==> config.mk <==
export PLATFORM = asap7
export DESIGN_NAME = alu_frame_ctrl
export DESIGN_NICKNAME = d
export VERILOG_FILES = /design/src/rtl/alu_frame_ctrl.sv
export SDC_FILE = /design/constraint.sdc
export NUM_CORES = 1
export LEC_CHECK = 0
export BUFFER_PORTS_ARGS = -buffer_cell BUFx4_ASAP7_75t_R
export CAP_MARGIN = 20
export CORE_ASPECT_RATIO = 1.5
export CORE_MARGIN = 1
export CORE_UTILIZATION = 44
export CORNER = BC
export DETAILED_ROUTE_END_ITERATION = 12
export PLACE_DENSITY_LB_ADDON = 0.2
export SYNTH_ARGS = -nofsm -noshare
export SYNTH_HDL_FRONTEND = slang
export SYNTH_SLANG_ARGS = --single-unit
==> constraint.sdc <==
# times in ps, capacitances in fF
create_clock -name clk -period 220 [get_ports clk]
set_input_delay 33 -clock clk [delete_from_list [all_inputs] [get_ports clk]]
set_output_delay 33 -clock clk [all_outputs]
set_load 2 [all_outputs]
==> src/rtl/alu_frame_ctrl.sv <==
// alu_frame_ctrl: unpacks 3-byte operation frames into registered ALU
// operands, waits a programmable settle time, then captures the ALU result
// and hands it downstream over a valid/ready handshake.
module alu_frame_ctrl #(
    parameter int unsigned EXEC_CYCLES = 1
) (
    input  logic       clk,
    input  logic       rst_n,
    input  logic [7:0] in_data,
    input  logic       in_valid,
    output logic       in_ready,
    output logic [7:0] alu_a,
    output logic [7:0] alu_b,
    output logic [1:0] alu_cmd,
    input  logic [7:0] alu_result,
    input  logic       alu_ovr,
    output logic [8:0] res_data,
    output logic [1:0] res_cmd,
    output logic       res_valid,
    input  logic       res_ready,
    output logic       busy,
    output logic [7:0] op_count,
    output logic [7:0] err_count
);

    localparam int unsigned DATA_W = 8;
    localparam int unsigned CMD_W  = 2;
    localparam int unsigned RES_W  = DATA_W + 1;
    localparam int unsigned CNT_W  = 4;

    typedef enum logic [2:0] {
        S_HDR,
        S_GET_A,
        S_GET_B,
        S_EXEC,
        S_OUT
    } state_t;

    state_t             r_state;
    state_t             w_state_nxt;
    logic [DATA_W-1:0]  r_alu_a,     w_alu_a_nxt;
    logic [DATA_W-1:0]  r_alu_b,     w_alu_b_nxt;
    logic [CMD_W-1:0]   r_alu_cmd,   w_alu_cmd_nxt;
    logic [RES_W-1:0]   r_res_data,  w_res_data_nxt;
    logic [CMD_W-1:0]   r_res_cmd,   w_res_cmd_nxt;
    logic               r_res_valid, w_res_valid_nxt;
    logic               r_in_ready,  w_in_ready_nxt;
    logic               r_busy,      w_busy_nxt;
    logic [DATA_W-1:0]  r_op_count,  w_op_count_nxt;
    logic [DATA_W-1:0]  r_err_count, w_err_count_nxt;
    logic [CNT_W-1:0]   r_cnt,       w_cnt_nxt;
    logic               w_byte_xfer;

    // A byte moves only when we advertised readiness on the previous edge
    assign w_byte_xfer = in_valid && r_in_ready;

    // State and datapath registers; in_ready/busy are registered decodes of the next state
    always_ff @(posedge clk or negedge rst_n) begin
        if (!rst_n) begin
            r_state     <= S_HDR;
            r_alu_a     <= '0;
            r_alu_b     <= '0;
            r_alu_cmd   <= '0;
            r_res_data  <= '0;
            r_res_cmd   <= '0;
            r_res_valid <= 1'b0;
            r_in_ready  <= 1'b1;
            r_busy      <= 1'b0;
            r_op_count  <= '0;
            r_err_count <= '0;
            r_cnt       <= '0;
        end else begin
            r_state     <= w_state_nxt;
            r_alu_a     <= w_alu_a_nxt;
            r_alu_b     <= w_alu_b_nxt;
            r_alu_cmd   <= w_alu_cmd_nxt;
            r_res_data  <= w_res_data_nxt;
            r_res_cmd   <= w_res_cmd_nxt;
            r_res_valid <= w_res_valid_nxt;
            r_in_ready  <= w_in_ready_nxt;
            r_busy      <= w_busy_nxt;
            r_op_count  <= w_op_count_nxt;
            r_err_count <= w_err_count_nxt;
            r_cnt       <= w_cnt_nxt;
        end
    end

    // Next-state and next-register logic for frame unpack, settle, capture and handoff
    always_comb begin
        w_state_nxt     = r_state;
        w_alu_a_nxt     = r_alu_a;
        w_alu_b_nxt     = r_alu_b;
        w_alu_cmd_nxt   = r_alu_cmd;
        w_res_data_nxt  = r_res_data;
        w_res_cmd_nxt   = r_res_cmd;
        w_res_valid_nxt = r_res_valid;
        w_op_count_nxt  = r_op_count;
        w_err_count_nxt = r_err_count;
        w_cnt_nxt       = r_cnt;

        case (r_state)
            S_HDR: begin
                if (w_byte_xfer) begin
                    if (in_data[7]) begin
                        w_alu_cmd_nxt = in_data[CMD_W-1:0];
                        w_state_nxt   = S_GET_A;
                    end else if (r_err_count != 8'hFF) begin
                        w_err_count_nxt = r_err_count + 8'd1;
                    end
                end
            end
            S_GET_A: begin
                if (w_byte_xfer) begin
                    w_alu_a_nxt = in_data;
                    w_state_nxt = S_GET_B;
                end
            end
            S_GET_B: begin
                if (w_byte_xfer) begin
                    w_alu_b_nxt = in_data;
                    w_cnt_nxt   = CNT_W'(EXEC_CYCLES - 1);
                    w_state_nxt = S_EXEC;
                end
            end
            S_EXEC: begin
                if (r_cnt != '0) begin
                    w_cnt_nxt = r_cnt - CNT_W'(1);
                end else begin
                    w_res_data_nxt  = {alu_ovr, alu_result};
                    w_res_cmd_nxt   = r_alu_cmd;
                    w_res_valid_nxt = 1'b1;
                    w_state_nxt     = S_OUT;
                end
            end
            S_OUT: begin
                if (r_res_valid && res_ready) begin
                    w_res_valid_nxt = 1'b0;
                    w_op_count_nxt  = r_op_count + 8'd1;
                    w_state_nxt     = S_HDR;
                end
            end
            default: begin
                w_state_nxt = S_HDR;
            end
        endcase

        w_in_ready_nxt = (w_state_nxt == S_HDR) || (w_state_nxt == S_GET_A) ||
                         (w_state_nxt == S_GET_B);
        w_busy_nxt     = (w_state_nxt != S_HDR);
    end

    assign in_ready  = r_in_ready;
    assign busy      = r_busy;
    assign alu_a     = r_alu_a;
    assign alu_b     = r_alu_b;
    assign alu_cmd   = r_alu_cmd;
    assign res_data  = r_res_data;
    assign res_cmd   = r_res_cmd;
    assign res_valid = r_res_valid;
    assign op_count  = r_op_count;
    assign err_count = r_err_count;

endmodule
# Word level (Yosys, flattened, before mapping)
# Index checks and enable logic that the tools add are counted.
# totals
ff_bits	55
word_cells	59
out_inout_bits	48
input_bits	21
# classes
n_addsub	3
eq_ne	11
reduce_logical	18
bitwise	2
mux	13
# op_table
op	n
$mux 3	6
$add 8x1->8 const B	2
$pmux 3 s5	1
$eq 3x2->1 const B	3
$reduce_and 3->1	3
$mux 4	2
$ne 2x2->1 const B	4
$ne 8x8->1 const B	1
$pmux 4 s2	1
$reduce_and 2->1	4
$eq 3x1->1 const B	2
$logic_not 3->1	2
$reduce_and 4->1	1
$reduce_bool 2->1	2
$reduce_bool 4->1	1
$sub 4x1->4 const B	1
$eq 3x3->1 const B	1
$reduce_bool 3->1	1
$logic_and 1x1->1	2
$logic_or 1x1->1	2
$mux 1	2
$not 1->1	2
$pmux 1 s2	1

# Depth between registers and ports, before layout
# Gate-level depths: netlist of the first run.
# depth
depth_word	6
mapped_depth	7
depth_no_buf	4

# Worst setup path after synthesis of the first run
# OpenSTA, ideal clock, no wires.
# synth_timing
kind	reg-to-reg
start	register r_state[2]
end	register r_alu_a[3], in the netlist alu_a[3]
t_required_ps	205.3
n_path_buf	2
setup_time_ps	14.7
arrival_time_ps	166.8
stages_incl_launch_ff	7
period_less_slack_ps	181.5
path_slack_ps	38.5
cell_sequence	DFFASRHQNx1 NAND2x1 OR4x1 BUFx2 BUFx2 NAND2x1 OA21x2
# synth_between
elab_chain_cells	2
# synth_rtl
element	line_no	source
start: declaration	39	state_t r_state;
start signal: assignment	73	r_state <= w_state_nxt;
$eq 3x1->1	101	case (r_state)
$reduce_and 2->1 (no source line)	-	
end signal: assignment	74	r_alu_a <= w_alu_a_nxt;
end: declaration	41	logic [DATA_W-1:0] r_alu_a, w_alu_a_nxt;
# Every way passes these cells.
# A chain may end at the register's enable or synchronous reset.

# Worst setup path after layout of the first run
# layout_timing
start	register r_state[2]
end	register r_err_count[2], in the netlist err_count[2]
# layout_between
elab_chain_cells	2
# layout_rtl
element	line_no	source
$logic_not 3->1	101	
$reduce_and 4->1 (no source line)	-	
end signal: assignment	83	r_err_count <= w_err_count_nxt;
end: declaration	50	logic [DATA_W-1:0] r_err_count, w_err_count_nxt;
# Every way passes these cells.

==> results of run 1 <==
[power breakdown]
| group | total, mW | internal [mW] | switching, mW |
|---|---|---|---|
| combinational | 0.885 | 0.511 | 0.374 |
| clock | 0.216 | 0.101 | 0.114 |
| sequential | 0.683 | 0.576 | 0.107 |
[cells by family after synthesis]
group,count (synthesis),synth area share
xor gates and xnor gates,11,0.0477
buffers and inverters,67,0.0890
and+or+nand+nor,79,0.199
AOI/OAI and AO/OA,45,0.117
other,1,0.00115
DFF,55,0.546
[synth_stat cells (all sizes together)]
cell type and number:
INV 57, DFFASRHQN 55, AO21 19, AND2 18, NAND2 17, OA21 16, OR4 12, XNOR2 11
BUF 10, OR3 10, OAI21 6, NOR2 5, OR5 5, OR2 4, AND3 3, AND4 3
AOI21 2, OA211 2, NAND3 1, NOR3 1, TIEHI 1
[routing by layer]
metal,up-vias,share of wire
M7,-,0
M2,1411,0.35
M5,0,0.049
M4,40,0.11
M6,0,0
M1,1008,-
M3,148,0.49
[worst max path at each step]
stage	end	slack, ps
global placement	err_count[2]	40
finish	err_count[2]	33
floorplan	alu_a[3]	39
detailed placement	err_count[2]	38
CTS	err_count[2]	35
global route	err_count[2]	30
[flip-flops by register name, indices dropped and copies added, names as in the netlist]
| signal | flops |
|---|---|
| res_cmd | 2 |
| alu_cmd | 2 |
| r_cnt | 4 |
| r_state | 3 |
| res_data | 9 |
| busy | 1 |
| res_valid | 1 |
| in_ready | 1 |
| op_count | 8 |
| alu_b | 8 |
| alu_a | 8 |
| err_count | 8 |
[final cells by class]
| class | count | area [um2] |
|---|---|---|
| multi-input cells | 135 | 13.9 |
| flip-flops and latches | 55 | 20.8 |
| tie cells | 55 | 2.41 |
| clock buffers | 8 | 0.933 |
| well taps | 82 | 2.39 |
| fillers | 463 | 33.0 |
| inverters | 57 | 2.49 |
| repair buffers | 77 | 7.71 |
[worst max-delay path, delay by kind of cell, from the launching register on]
kind,cells,cell delay [ps]
DFF,1,58
and+or+nand+nor,3,92
xor gates and xnor gates,1,21
==> flow_summary.json, run 1 <==
{
  "cts_hold_buf": 1,
  "wl_m4_um": 74,
  "viasPerCell": 5.56,
  "cts_tree": "built",
  "fmax_mhz": 5350,
  "setup_violations": 0,
  "r2r_cells": 4,
  "syn-cell-area_um2": 38.2,
  "r2r-end": "err_count[2]",
  "worstHoldStart": "alu_result[2]",
  "holdCritPathClass": "primary input to flop",
  "drt_iter0_drc": 42,
  "synthToLayoutAreaGrowth_pct": 32.7,
  "syn_inst": 258,
  "start_util": 0.456,
  "grt_pass1_vias": 2573,
  "core-area_um2": 83.7,
  "cts.clk_slew.worst_paths_ps": 21,
  "tightest_slew_ps": 80.5,
  "gr-usage-m2": 0.147,
  "stdcell_count": 469,
  "die_w_um": 9.61,
  "leakagePower_nw": 26.1,
  "postCtsResizedCells": 0,
  "power.total_mw": 1.78,
  "cp_slowest_cell": "DFFASRHQNx1",
  "slew_violations": 0,
  "m2_length_um": 244,
  "grtUsagem4": 0.0304,
  "numCtsBuffers": 5,
  "placedCellCount": 460,
  "cap_violations": 0,
  "start_kind": "flop",
  "drt-total-wl_um": 695,
  "avgRoutedWirePerCell_um": 1.48,
  "layout-drive-gt1-share": 0.362,
  "finalNetCount": 407,
  "cp_data_required_time_ps": 251,
  "r2r-start": "r_state[2]",
  "max_slew_margin": 0.749,
  "max_stage_delay_ps": 58,
  "wl_m3_um": 342,
  "root_buffer": "BUFx4",
  "die_h_um": 13.4,
  "antennaDiodeCount": 0,
  "p_per_area_mw_per_mm2": 35200,
  "hold-path-cell-count": 2,
  "ios": 69,
  "crit_type": "flop to flop",
  "path_max_fanout": 9,
  "min_to": "res_data[2]",
  "grt_setup_unrepaired": "no",
  "status": "completed",
  "synth_area_leaders": "DFFASRHQNx1, INVx1, AO21x1, OA21x2, AND2x2",
  "pre_cts_ws_ps": 38.2,
  "dieArea_um2": 129,
  "layout_commonest_cell": "BUFx4",
  "yosysUniqueCellTypes": 28,
  "dp_hpwl_um": 535,
  "layout_common_cells": "BUFx4, INVx1, DFFASRHQNx1, TIEHIx1, AO21x1",
  "gp_routability_congestion": 0.537,
  "synth.top_cell.area_share": 0.546,
  "first_pass_iters": 2,
  "place_area_um2": 49.7,
  "insertion_delay_ps": 44,
  "track_usage": 0.0713,
  "overflow": 0,
  "setup_slack_ps": 33.2,
  "holdWs_ps": 4.74,
  "synth.largest_area_cell": "DFFASRHQNx1",
  "synth-seq-area-share": 0.546,
  "drc_errors": 0,
  "final_util": 0.606,
  "yosysWarnings": 1,
  "num_vias": 2607,
  "cts_setup_buffers": 0,
  "grt_first_pass_wirelength_um": 1170,
  "critPathLaunch": "r_state[2]",
  "cts.sinks": 55,
  "postRouteAntennaNets": 0,
  "avgSynthCellArea_um2": 0.148,
  "htreeDepth": 2,
  "post-route-period-util": 0.849,
  "portBuffers": 68,
  "final_design_area_no_fill_um2": 50.7,
  "min_period_ps": 187,
  "synth_seq_cells": 55,
  "end_kind": "flop",
  "fin_setup_tns_ps": 0,
  "cp_data_arrival_time_ps": 218,
  "num_rows": 41,
  "hold_viol": 0,
  "grt_max_degree": 36,
  "skew_ps": 2.92,
  "grt.busiest_layer": "M2",
  "path_cells": "NAND2x1 > OR4x2 > OR4x1 > XNOR2x2",
  "ir_drop_v": 0.00823,
  "use_m3": 0.143,
  "clk_path_buf_depth": 2,
  "rrSetupSlack_ps": 33
}
Power figures use the tool's default switching activity.
==> inputs of run 2 (changes only) <==
- ABC_AREA: not set -> 1
- clock period: 220 -> 170 ps (I/O delays scaled with it)
==> flow_summary.json, run 2 <==
{
  "status": "complete, but fails checks",
  "holdCritPathClass": "primary input to asynchronous set/reset pin",
  "gr-usage-m2": 0.149,
  "syn_inst": 278,
  "p_per_area_mw_per_mm2": 49500,
  "cp_data_arrival_time_ps": 206,
  "grtUsagem4": 0.0224,
  "insertion_delay_ps": 44,
  "layout_common_cells": "BUFx4, INVx1, DFFASRHQNx1, TIEHIx1, BUFx3",
  "grt_max_degree": 25,
  "ff_latch_area_um2": 20.8,
  "yosysUniqueCellTypes": 28,
  "final_util": 0.644,
  "track_usage": 0.0742,
  "synth-seq-area-share": 0.521,
  "hold_viol": 0,
  "place_area_um2": 53.9,
  "htreeDepth": 2,
  "end_kind": "flop",
  "largest_register_ffs": 9,
  "avgSynthCellArea_um2": 0.144,
  "crit_type": "flop to flop",
  "synth_seq_cells": 55,
  "drt-total-wl_um": 764,
  "setup_slack_ps": -3.26,
  "die_w_um": 9.79,
  "first_pass_iters": 2,
  "start_util": 0.457,
  "synth_most_common_cell": "INVx1",
  "cap_violations": 0,
  "ir_drop_v": 0.0134,
  "die_h_um": 13.7,
  "syn-cell-area_um2": 40.0,
  "overflow": 0,
  "root_buffer": "BUFx4",
  "grt_pass1_vias": 2887,
  "grt_setup_unrepaired": "yes",
  "fmax_mhz": 5770,
  "use_m3": 0.159,
  "core-area_um2": 87.6,
  "dp_hpwl_um": 597,
  "ys_top_cells_by_count": "INVx1, DFFASRHQNx1, AO21x1, NOR2x1, AND3x1",
  "portBuffers": 68,
  "ios": 69,
  "layout_commonest_cell": "BUFx4",
  "postRouteAntennaNets": 0,
  "num_vias": 2867,
  "leakagePower_nw": 29.8,
  "tightest_slew_ps": 61.2,
  "synthToLayoutAreaGrowth_pct": 40.7,
  "num_rows": 42,
  "min_period_ps": 173,
  "start_kind": "flop",
  "synth_area_leaders": "DFFASRHQNx1, AO21x1, INVx1, NOR2x1, AND3x1",
  "cp_data_required_time_ps": 202,
  "finalNetCount": 469,
  "drc_errors": 0,
  "multiInputGateArea_um2": 15.4,
  "antennaDiodeCount": 0,
  "clk_path_buf_depth": 2,
  "numCtsBuffers": 5,
  "grt.busiest_layer": "M3",
  "cts.sinks": 55,
  "post-route-period-util": 1.02,
  "violations": "setup timing",
  "max_slew_margin": 0.809,
  "layout-drive-gt1-share": 0.367,
  "slew_violations": 0,
  "grt_first_pass_wirelength_um": 1300,
  "drt_iter0_drc": 29,
  "gp_routability_congestion": 0.533,
  "synth.largest_area_cell": "DFFASRHQNx1",
  "holdWs_ps": 0.996,
  "ys.flop_type": "DFFASRHQNx1",
  "final_design_area_no_fill_um2": 56.4,
  "cts_tree": "built",
  "dieArea_um2": 134,
  "path_max_fanout": 8,
  "viasPerCell": 5.38,
  "synthArstFlopShare": 1.00,
  "setup_violations": 3,
  "yosysWarnings": 1,
  "avgRoutedWirePerCell_um": 1.43,
  "n_fill_cell": 480,
  "synth.top_cell.area_share": 0.521,
  "skew_ps": 3.00,
  "cts.clk_slew.worst_paths_ps": 21
}
==> run 2: cell types whose count changed in the layout (fill, tap and decap cells not counted), sizes merged, moves of 8 or more <==
cell   previous run  this run
BUF              85       125
NOR2              5        33
AND3              3        27
AO21             19        37
AND2             18         5
OA21             16         3
OR4              12         1
XNOR2            11         0
OR3              10         0
XOR2              0         9
AOI21             2        10
INV              57        65
==> run 2: logic make-up after synthesis <==
kind of cell / share of synthesized area
AOI/OAI and AO/OA: 0.129
DFF: 0.521
buffers and inverters: 0.0980
xor gates and xnor gates: 0.0361
other: 0.00109
and+or+nand+nor: 0.215
==> run 2: per-stage QoR <==
stage | worst slack [ps] | cells | power, mW | TNS [ps]
floorplan | -9.92 | 332 | 1.96 | -39.0
global placement | -2.91 | 509 | 2.48 | -3.68
detailed placement | -6.71 | 509 | 2.49 | -17.0
CTS | -3.56 | 530 | 2.80 | -8.66
global route | -8.82 | 533 | 2.90 | -47.2
finish | -3.26 | 533 | 2.79 | -3.91
==> run 2: area by class of cell <==
cell class | count | share of cell area
Multi-Input combinational cell | 149 | 0.273
Timing Repair Buffer | 118 | 0.201
Inverter | 64 | 0.0517
Tap cell | 84 | 0.0435
Clock buffer | 7 | 0.0163
Tie cell | 55 | 0.0427
Sequential cell | 55 | 0.370
Clock inverter | 1 | 0.00129
==> run 2: worst paths after layout <==
check,from,slack (ps),to,cells after the start
setup / recovery,r_state[2],-3,err_count[1],6
hold / removal,rst_n,1,alu_b[0],3
setup reg to reg,r_state[2],-3,err_count[1],6
hold reg to reg,r_cnt[3],39,r_cnt[3],1
max in group asynchronous,rst_n,121,r_state[1],4
min in group clk,alu_result[6],6,res_data[6],3
==> run 2: routing by layer <==
metal,vias up,wire [um]
M7,-,0
M6,0,0
M5,0,38
M4,49,56
M3,137,399
M2,1551,269
M1,1130,-
==> run 2: timing repair <==
action,CTS,global route
endpoints found under the setup margin,13,14
setup buffers,2,3
hold buffers,11,0
endpoints found under the hold margin,31,0
pin swaps,4,4
resized for setup,6,1
==> run 2: worst max-delay path: stages, from the launching register on <==
cell         delay (ps)
DFFASRHQNx1          53
AND3x1               23
AND3x1               21
BUFx6f               16
NAND2x1               8
AOI21x1              12
XOR2x2               26
==> run 2: power by group <==
| group | internal [mW] | switching [mW] |
|---|---|---|
| Clock | 0.140 | 0.150 |
| Sequential | 0.793 | 0.139 |
| Combinational | 0.833 | 0.733 |
==> inputs of run 3 (changes only) <==
- CORE_UTILIZATION: 44 -> 50
==> flow_summary.json, run 3 (same netlist as run 2, synthesis figures left out) <==
{
  "die_h_um": 13.0,
  "largest_register_ffs": 9,
  "setup_slack_ps": -8.24,
  "final_util": 0.709,
  "fin_setup_tns_ps": -9.98,
  "insertion_delay_ps": 45,
  "slew_violations": 0,
  "cts.sinks": 55,
  "postRouteAntennaNets": 0,
  "end_kind": "flop",
  "portBuffers": 68,
  "crit_type": "flop to flop",
  "grt_first_pass_wirelength_um": 1230,
  "first_pass_iters": 2,
  "avgRoutedWirePerCell_um": 1.41,
  "drt-total-wl_um": 738,
  "cts_tree": "built",
  "place_area_um2": 53.3,
  "holdCritPathClass": "primary input to asynchronous set/reset pin",
  "root_buffer": "BUFx4",
  "finalNetCount": 464,
  "status": "complete, but fails checks",
  "synthToLayoutAreaGrowth_pct": 38.4,
  "path_max_fanout": 9,
  "stdcell_count": 522,
  "critPathLaunch": "r_state[2]",
  "placedCellCount": 499,
  "grt_setup_unrepaired": "yes",
  "r2r_cells": 7,
  "cap_violations": 0,
  "dieArea_um2": 121,
  "ir_drop_v": 0.0120,
  "grt_max_degree": 35,
  "num_vias": 2794,
  "cp_data_arrival_time_ps": 209,
  "hold_viol": 0,
  "numCtsBuffers": 5,
  "core-area_um2": 78.1,
  "ios": 69,
  "start_util": 0.512,
  "grt_pass1_vias": 2817,
  "critical_path.endpoint": "err_count[1]",
  "gp_routability_congestion": 0.555,
  "skew_ps": 3.53,
  "min_period_ps": 178,
  "fmax_mhz": 5610,
  "r2r-end": "err_count[1]",
  "htreeDepth": 2,
  "layout_commonest_cell": "BUFx4",
  "layout-drive-gt1-share": 0.355,
  "clk_path_buf_depth": 2,
  "r2r-start": "r_state[2]",
  "start_kind": "flop",
  "viasPerCell": 5.35,
  "cts.clk_slew.worst_paths_ps": 19,
  "overflow": 0,
  "die_w_um": 9.31,
  "n_fill_cell": 440,
  "num_rows": 40,
  "leakagePower_nw": 29.2,
  "drt_iter0_drc": 44,
  "drc_errors": 0,
  "tightest_slew_ps": 73.7,
  "rrSetupSlack_ps": -8,
  "final_design_area_no_fill_um2": 55.4,
  "setup_violations": 3,
  "track_usage": 0.0787,
  "post-route-period-util": 1.05,
  "antennaDiodeCount": 0,
  "dp_hpwl_um": 579,
  "violations": "setup timing",
  "p_per_area_mw_per_mm2": 48800,
  "cp_data_required_time_ps": 201,
  "max_slew_margin": 0.770,
  "layout_common_cells": "BUFx4, INVx1, DFFASRHQNx1, TIEHIx1, AO21x1"
}
## run 3: what timing repair did
action                                  in CTS  in global routing
setup buffers                                4                  4
endpoints found under the setup margin      14                 19
pin swaps                                    3                  2
hold endpoints to repair                    40                  0
gates resized for setup                      3                  1
hold buffers                                 9                  0
## run 3: metal layers
| layer | track usage | wire length [um] | part of all wire | vias to the layer above |
|---|---|---|---|---|
| M1 | - | - | - | 1118 |
| M2 | 0.145 | 240 | 0.33 | 1493 |
| M3 | 0.178 | 397 | 0.54 | 137 |
| M4 | 0.0310 | 67 | 0.091 | 46 |
| M5 | 0.0291 | 32 | 0.043 | 0 |
| M6 | 0 | 0 | 0 | 0 |
| M7 | 0 | 0 | 0 | - |
## run 3: worst min-delay path by stage
stage / startpoint / endpoint / slack [ps] / cells after the start
6_report: rst_n / r_cnt[0] / 1 / 2
5_1_grt: rst_n / r_cnt[0] / 3 / 2
4_1_cts: rst_n / r_cnt[0] / 3 / 2
3_5_place_dp: rst_n / r_cnt[0] / 39 / 1
3_3_place_gp: rst_n / r_cnt[0] / 38 / 1
2_1_floorplan: rst_n / in_ready / -0.3 / 0
## run 3: power by group
group / total [mW] / switching (mW) / internal (mW) / leakage (nW)
Clock: 0.216 / 0.137 / 0.0790 / 0.424
Combinational: 1.56 / 0.733 / 0.826 / 22.4
Sequential: 0.927 / 0.134 / 0.793 / 6.33
Total: 2.70 / 1.00 / 1.70 / 29.2
## run 3: worst max-delay path, cell delays in order, from the launching register on
cell and delay, ps:
DFFASRHQNx1 45, BUFx3 16, AND3x1 20, AND3x1 21, BUFx6f 16, NAND2x1 8
AOI21x1 12, XOR2x2 26
## run 3: per-stage QoR
stage	hold slack (ps)	setup WS, ps	power (mW)
6_report	0.993	-8.24	2.70
5_1_grt	2.82	-11.9	2.80
4_1_cts	2.86	-7.23	2.71
3_5_place_dp	38.8	-8.56	2.47
3_3_place_gp	38.4	-4.49	2.45
2_1_floorplan	-0.292	-9.92	1.96
## run 3: final cells by class
type                    instances  area [um2]  share of cell area
well taps                      80        2.33              0.0421
inverters                      64        2.90              0.0524
multi-input cells             149        15.4               0.278
clock buffers                   6       0.583              0.0105
flip-flops and latches         55        20.8               0.376
repair buffers                113        10.9               0.197
tie cells                      55        2.41              0.0434
